## src/rtl/popcount_frame_sequencer.sv

```systemverilog
// Frame sequencer: feeds 32-bit words to an external combinational popcount
// datapath and accumulates the returned counts into a saturating frame total.
module popcount_frame_sequencer #(
  parameter int ACC_W = 16,
  parameter int LEN_W = 8
) (
  input  logic             clk,
  input  logic             rst_n,
  input  logic             start,
  input  logic [LEN_W-1:0] frame_len,
  input  logic [ACC_W-1:0] threshold,
  input  logic             in_valid,
  output logic             in_ready,
  input  logic [31:0]      in_word,
  output logic [31:0]      pc_word,
  input  logic [5:0]       pc_count,
  output logic             busy,
  output logic             done,
  output logic [ACC_W-1:0] total,
  output logic             sat,
  output logic             above
);

  localparam logic [1:0] S_IDLE  = 2'd0;
  localparam logic [1:0] S_RUN   = 2'd1;
  localparam logic [1:0] S_DRAIN = 2'd2;
  localparam logic [1:0] S_DONE  = 2'd3;

  logic [1:0]       state;
  logic [LEN_W-1:0] remaining;
  logic [ACC_W-1:0] thr_q;
  logic [ACC_W-1:0] acc;
  logic [ACC_W-1:0] acc_nxt;
  logic [ACC_W:0]   acc_sum;
  logic             stage_v;
  logic             sat_q;
  logic             sat_nxt;
  logic             above_q;
  logic             accept;

  assign in_ready = (state == S_RUN) && (remaining != '0);
  assign accept   = in_valid & in_ready;
  assign busy     = (state != S_IDLE);
  assign done     = (state == S_DONE);
  assign total    = acc;
  assign sat      = sat_q;
  assign above    = above_q;

  // One extra sum bit catches overflow; the accumulator then pins at all-ones.
  assign acc_sum = {1'b0, acc} + {{(ACC_W - 5){1'b0}}, pc_count};

  always_comb begin
    acc_nxt = acc;
    sat_nxt = sat_q;
    if (stage_v) begin
      if (acc_sum[ACC_W]) begin
        acc_nxt = '1;
        sat_nxt = 1'b1;
      end else begin
        acc_nxt = acc_sum[ACC_W-1:0];
      end
    end
  end

  always_ff @(posedge clk or negedge rst_n) begin
    if (!rst_n) begin
      state     <= S_IDLE;
      remaining <= '0;
      thr_q     <= '0;
      acc       <= '0;
      stage_v   <= 1'b0;
      sat_q     <= 1'b0;
      above_q   <= 1'b0;
      pc_word   <= '0;
    end else begin
      stage_v <= accept;
      acc     <= acc_nxt;
      sat_q   <= sat_nxt;
      if (accept) pc_word <= in_word;
      case (state)
        S_IDLE: begin
          if (start) begin
            remaining <= frame_len;
            thr_q     <= threshold;
            acc       <= '0;
            sat_q     <= 1'b0;
            if (frame_len == '0) begin
              state   <= S_DONE;
              above_q <= (threshold == '0);
            end else begin
              state   <= S_RUN;
              above_q <= 1'b0;
            end
          end
        end
        S_RUN: begin
          if (accept) begin
            remaining <= remaining - 1'b1;
            if (remaining == LEN_W'(1)) state <= S_DRAIN;
          end
        end
        // The final add lands this edge, so compare against the post-add value.
        S_DRAIN: begin
          state   <= S_DONE;
          above_q <= (acc_nxt >= thr_q);
        end
        S_DONE:  state <= S_IDLE;
        default: state <= S_IDLE;
      endcase
    end
  end

endmodule

```

## config.mk

```make
export PLATFORM = ihp-sg13g2
export DESIGN_NAME = popcount_frame_sequencer
export DESIGN_NICKNAME = d
export VERILOG_FILES = /design/src/rtl/popcount_frame_sequencer.sv
export SDC_FILE = /design/constraint.sdc
export NUM_CORES = 1
export LEC_CHECK = 0
export ABC_CLOCK_PERIOD_IN_PS = 3100
export BUFFER_PORTS_ARGS = -buffer_cell sg13g2_buf_2
export CORE_AREA = 22 22 200 203
export CTS_CLUSTER_DIAMETER = 150
export DETAILED_ROUTE_END_ITERATION = 12
export DIE_AREA = 0 0 222 225
export GPL_TIMING_DRIVEN = 0
export SLEW_MARGIN = 20
export SYNTH_ARGS = -nofsm -noshare
export SYNTH_HDL_FRONTEND = slang
export SYNTH_SLANG_ARGS = --single-unit
```

## constraint.sdc

```tcl
create_clock -name clk -period 3.1 [get_ports clk]
set_input_delay 0.155 -clock clk [delete_from_list [all_inputs] [get_ports clk]]
set_output_delay 0.155 -clock clk [all_outputs]
set_load 0.01 [all_outputs]
```

==> results of run 1 <==
==> routing by layer <==
metal,track usage [%],wire [um],part of all wire [%],up-vias
Metal1,-,-,-,1993
Metal2,12.6,10100,51,1761
Metal3,8.96,9170,47,68
Metal4,0.140,358,1.8,0
Metal5,0,0,0,-
==> placed cells by master, fill, tap and decap left out <==
cell type	n
mux2_1	48
a22oi_1	7
nand2b_2	1
nand2b_1	8
nand4_1	9
buf_2	120
nand2_1	37
nor3_1	13
buf_4	1
buf_1	40
and4_1	1
nor2_2	3
nor3_2	2
xor2_1	4
nor4_1	10
inv_1	22
or3_1	3
a21oi_2	5
or2_1	4
nor2_1	40
and2_1	21
xnor2_1	4
nand3_1	9
buf_16	17
buf_8	5
dfrbpq_1	77
o21ai_1	35
and3_1	4
nor2b_1	4
a221oi_1	13
a21o_1	12
a21oi_1	35
nand3b_1	2
==> state kept, by name, indices dropped and copies added, names as in the netlist <==
signal / flops
stage_v: 1
above: 1
thr_q: 16
sat: 1
pc_word: 32
remaining: 8
state: 2
total: 16
==> report_power, final <==
part / internal (W) / switching (W)
combinational: 0.000652 / 0.000677
sequential: 0.00194 / 0.000189
clock: 0.000774 / 0.000338
==> worst max-delay path, stage by stage (launching register included) <==
cell	delay, ps
dfrbpq_1	200
buf_8	80
buf_1	150
nor2_2	120
nor3_2	130
nand3b_1	250
a21oi_2	190
buf_8	120
buf_1	160
a21o_1	190
a21oi_1	90
a221oi_1	110
nor2b_1	130
nand4_1	110
o21ai_1	160
==> cell type report <==
cell class	count	area, um^2	share of cell area, %
plain buffers	24	292	2.98
flip-flops and latches	77	3770	38.5
clock buffers	17	749	7.65
repair buffers	142	1240	12.7
multi-input cells	334	3620	37.0
clock inverters	3	16.3	0.167
inverters	19	103	1.06
==> logic make-up after synthesis <==
| family | after synthesis |
|---|---|
| flops | 77 |
| simple gates | 171 |
| buf+inv | 43 |
| xor+xnor | 8 |
| mux | 48 |
| compound gates | 107 |
==> through the flow <==
step | std cells | hold WS (ps) | total power (W) | area (um^2)
after global placement | 570 | 285 | 0.00342 | 8840
final | 616 | 28.3 | 0.00457 | 9800
after floorplan | 454 | 251 | 0.00295 | 7790
after detailed placement | 596 | 283 | 0.00348 | 9030
after global routing | 616 | 15.3 | 0.00481 | 9800
after CTS | 616 | 6.62 | 0.00461 | 9800
==> path summary, 6_finish.rpt <==
path	slack, ps	startpoint	cells after the start	endpoint
worst max register to register	770	total[5]	14	above
worst max-delay path	770	total[5]	14	above
worst min-delay path	30	threshold[9]	3	thr_q[9]
max in group asynchronous	2100	rst_n	5	pc_word[10]
min in group asynchronous	230	rst_n	2	total[14]
worst min register to register	290	sat	2	sat
==> synthesized netlist by cell type <==
cell | instances | area (um^2)
nand2b_2 | 1 | 14.5
nand2b_1 | 8 | 72.6
a22oi_1 | 7 | 75.9
and2_1 | 21 | 191
nand2_1 | 37 | 269
and4_1 | 1 | 14.5
xnor2_1 | 4 | 58.1
nand3_1 | 9 | 81.6
buf_2 | 4 | 36.3
nor2b_1 | 4 | 36.3
nor3_2 | 2 | 32.7
and3_1 | 4 | 50.8
a21o_1 | 12 | 152
inv_1 | 19 | 103
buf_4 | 1 | 14.5
buf_8 | 4 | 94.3
mux2_1 | 48 | 871
a221oi_1 | 13 | 189
or2_1 | 4 | 36.3
nor2_1 | 40 | 290
nand3b_1 | 2 | 25.4
xor2_1 | 4 | 58.1
buf_1 | 14 | 102
dfrbpq_1 | 77 | 3770
a21oi_2 | 5 | 72.6
nand4_1 | 9 | 98.0
or3_1 | 3 | 38.1
a21oi_1 | 35 | 318
nor2_2 | 3 | 32.7
o21ai_1 | 35 | 318
nor3_1 | 13 | 118
buf_16 | 1 | 45.4
nor4_1 | 10 | 109
==> flow_metrics.py, run 1 <==
metrics = {
    "run_status": {
        "outcome": "finished, violations left",
        "violations": "max-fanout violations",
    },
    "floorplanning": {
        "num_rows": 47,
        "die_h_um": 225,
        "start_util_pct": 24.7,
        "taps": 0,
        "die_x_um": 222,
        "core_area_mm2": 0.0316,
        "die_area_mm2": 0.0500,
        "io_pins": 119,
    },
    "timing": {
        "max_freq_mhz": 429,
        "setup_ws_ps": 767,
        "tightest_slew_ps": 297,
        "setup_viol": 0,
        "final_hold_viol_count": 0,
        "drv_fanout": 1,
        "slew_headroom_pct": 88.2,
        "period_share_pct": 75.3,
        "rsz0062_at_grt": "false",
        "period_needed_ps": 2330,
        "finalMaxSlewViolations": 0,
        "tns_ps": 0,
        "fin_skew_ps": 3.38,
    },
    "global_routing": {
        "grt_max_degree": 17,
        "grt_pass1_wl_mm": 29.1,
        "track_usage_pct": 5.33,
        "grt_pass1_vias": 4069,
        "antenna_found_initial": 0,
        "grt_overflow_total": 0,
    },
    "power_and_ir_drop": {
        "peakVddDrop_uv": 7050,
        "power_density_mw_per_mm2": 466,
        "power_leakage_nw": 1420,
    },
    "cts": {
        "clockRootBuffer": "buf_8",
        "postCtsSetupBuffers": 0,
        "cts_resized": 0,
        "ctsHoldBuffers": 0,
        "ctsLongestPathBuffers": 2,
        "cts_tree": "done",
        "clock-sinks": 77,
        "htreeDepth": 4,
        "cts_buffers": 17,
        "clk_pin_slew_ps": 30,
        "clk-insertion-delay-late_ps": 300,
    },
    "routing": {
        "drt_iter0_drc": 174,
        "firstDrtPassIters": 4,
        "num_vias": 3822,
        "vias_per_cell": 6.20,
        "antenna_left": 0,
        "wl_per_cell_um": 31.9,
        "routed_wirelength_mm": 19.6,
        "drc": 0,
    },
    "placement": {
        "pre_cts_ws_ps": 861,
        "gp_congestion": 0.550,
        "dp.final_hpwl_mm": 16.1,
        "io_buffers": 116,
    },
    "setup_path": {
        "critical_path.max_fanout": 8,
        "path_class": "flop to flop",
        "worst_ep_required_time_ps": 3240,
        "start_kind": "flop",
        "worstPathArrival_ps": 2480,
        "end_kind": "flop",
    },
    "finish": {
        "antenna_cells": 0,
        "fin_util_pct": 31.0,
        "nets": 681,
        "fillers": 2082,
        "syn2layout_area_growth_pct": 25.8,
        "drive_above_1_share_pct": 25.0,
    },
    "synthesis": {
        "synth_compound_area_share_pct": 14.4,
        "synthesis.area_mm2": 0.00779,
        "syn-num-nets": 520,
        "ys_types": 33,
        "synth.avg_cell_area_um2": 17.2,
        "ys_seq_area_share_pct": 48.4,
        "synthMuxAreaShare_pct": 11.2,
        "synth_comb_area_leader": "simple AND/OR/NAND/NOR gates",
        "synth-simple-area-share_pct": 19.4,
        "synthXorXnorAreaFrac_pct": 1.49,
        "ys_ff_latch": 77,
        "yosys_warnings": 1,
        "syn_inst": 454,
    },
    "flow_run": {
        "drv_cap": 0,
    },
    "worst_hold_path": {
        "hold_class": "input port to flop",
    },
}
Note: power is estimated with default switching activity, not from simulation.
==> run 2, diff against run 1 <==
ABC_CLOCK_PERIOD_IN_PS = 1900   (was 3100)
clock period = 1.9 ns   (was 3.1 ns; I/O delays follow)
==> run 2 against run 1 <==
  * The run ends with max-fanout violations, negative setup slack unresolved
  * Global-route usage rose by 0.41 points
  * First-iteration DRC count rose by 12%
  * Critical path depth shrank 3
  * Routed wire length rose by 8.4%
  * Power rose by 68%
  * Sequential cell count is the same
  * Via count is 10% higher
  * Sequential share of layout area is 4.3 points lower
  * Clock skew about the same
  * Sequential power grew 65%
  * Critical endpoint unchanged
==> flow_metrics.py, run 2 (same netlist as run 1, synthesis figures left out) <==
metrics = {
    "run_status": {
        "outcome": "finished, violations left",
        "violations": "max-fanout violations, negative setup slack",
    },
    "timing": {
        "setup_viol": 1,
        "setup_ws_ps": -87.2,
        "tightest_slew_ps": 305,
        "max_freq_mhz": 503,
        "period_share_pct": 105,
        "tns_ps": -87.2,
        "finalMaxSlewViolations": 0,
        "final_hold_viol_count": 0,
        "period_needed_ps": 1990,
        "slew_headroom_pct": 87.8,
        "rsz0062_at_grt": "true",
        "fin_skew_ps": 3.15,
        "drv_fanout": 1,
    },
    "cts": {
        "clk_pin_slew_ps": 30,
        "clockRootBuffer": "buf_8",
        "ctsLongestPathBuffers": 2,
        "cts_buffers": 17,
        "clock-sinks": 77,
        "cts_tree": "done",
        "clk-insertion-delay-late_ps": 300,
        "htreeDepth": 4,
    },
    "floorplanning": {
        "die_area_mm2": 0.0500,
        "io_pins": 119,
        "die_x_um": 222,
        "die_h_um": 225,
        "num_rows": 47,
        "core_area_mm2": 0.0316,
        "taps": 0,
        "start_util_pct": 24.7,
    },
    "global_routing": {
        "antenna_found_initial": 0,
        "grt_pass1_vias": 4407,
        "grt_pass1_wl_mm": 31.7,
        "grt_max_degree": 17,
        "grt_overflow_total": 0,
        "track_usage_pct": 5.74,
    },
    "worst_hold_path": {
        "hold_class": "input port to flop",
    },
    "finish": {
        "drive_above_1_share_pct": 25.5,
        "fillers": 2042,
        "antenna_cells": 0,
        "fin_area_mm2": 0.0110,
        "final_cell_mix": "124 x buf_2, 80 x buf_1, 71 x dfrbpq_1",
        "nets": 774,
        "layout_commonest_cell": "buf_2",
        "regMostFlops": "pc_word",
        "syn2layout_area_growth_pct": 41.8,
        "largest_reg_flops": 32,
    },
    "routing": {
        "wl_per_cell_um": 30.0,
        "antenna_left": 0,
        "vias_per_cell": 5.95,
        "drt_iter0_drc": 195,
        "routed_wirelength_mm": 21.3,
        "firstDrtPassIters": 4,
        "num_vias": 4219,
        "drc": 0,
    },
    "setup_path": {
        "worst_ep_required_time_ps": 2040,
        "end_kind": "flop",
        "reg2reg_from": "total[5]",
        "crit_path_start": "threshold[15]",
        "r2r-end": "above",
        "critPathCapture": "above",
        "start_kind": "input port",
        "path_class": "input port to flop",
        "r2r_slack_ps": -90,
        "critical_path.max_fanout": 2,
        "reg2reg_depth": 13,
        "worstPathArrival_ps": 2120,
    },
    "placement": {
        "placed_area_mm2": 0.00903,
        "io_buffers": 116,
        "gp_congestion": 0.550,
        "dp.final_hpwl_mm": 16.1,
    },
    "power_and_ir_drop": {
        "peakVddDrop_uv": 13800,
        "power_leakage_nw": 1360,
        "total_power_w": 0.00768,
        "power_density_mw_per_mm2": 695,
    },
    "flow_run": {
        "drv_cap": 0,
    },
}
## run 2: layout make-up
| class | instances | area (um^2) | share of cell area [%] |
|---|---|---|---|
| inverter | 19 | 103 | 0.936 |
| clock inverter | 3 | 16.3 | 0.148 |
| timing repair buffer | 238 | 2450 | 22.2 |
| clock buffer | 17 | 749 | 6.78 |
| buffer | 21 | 238 | 2.15 |
| sequential | 77 | 3780 | 34.3 |
| multi-input combinational | 334 | 3710 | 33.6 |
## run 2: how the worst min path moves through the flow
stage               cells after the start  slack [ps]    startpoint      endpoint
floorplan                               0         190         rst_n         above
global placement                        3         270  threshold[9]      thr_q[9]
detailed placement                      3         270  threshold[9]      thr_q[9]
CTS                                     3           2  frame_len[2]  remaining[2]
global route                            2         0.3  threshold[3]      thr_q[3]
finish                                  2          20  threshold[3]      thr_q[3]
## run 2: power by group
part | internal (W) | switching (W)
Sequential | 0.00317 | 0.000324
Clock | 0.00126 | 0.000554
Combinational | 0.00119 | 0.00118
## run 2: through the flow
| stage | instances | worst slack [ps] | hold WS (ps) | util [%] |
|---|---|---|---|---|
| 2_1_floorplan | 454 | 206 | 191 | - |
| 6_report | 709 | -87.2 | 15.9 | 35.0 |
| 4_1_cts | 694 | 0.123 | 2.45 | 34.5 |
| 3_5_place_dp | 596 | -339 | 270 | 28.6 |
| 5_1_grt | 709 | -250 | 0.323 | 35.0 |
| 3_3_place_gp | 570 | -167 | 268 | 28.0 |
## run 2: layer usage
metal / track usage, % / vias to the layer above / wire length, um
Metal1: - / 2180 / -
Metal2: 14.0 / 1936 / 11300
Metal3: 9.21 / 101 / 9480
Metal4: 0.193 / 2 / 497
Metal5: 0 / - / 0
## run 2: timing repair
| item | CTS | global route |
|---|---|---|
| hold buffers | 46 | 0 |
| resized for setup | 15 | 19 |
| endpoints found under the hold margin | 46 | 0 |
| pin swaps | 23 | 17 |
| setup endpoints to repair | 1 | 28 |
| setup buffers | 33 | 17 |
## run 2: critical path, cell delays in order
cell,delay (ps)
dlygate4sd3_1,380
buf_2,90
nor4_1,230
nand4_1,210
o21ai_1,130
a21oi_1,160
o21ai_1,130
o21ai_1,150
nor4_2,220
nand4_1,150
o21ai_1,180
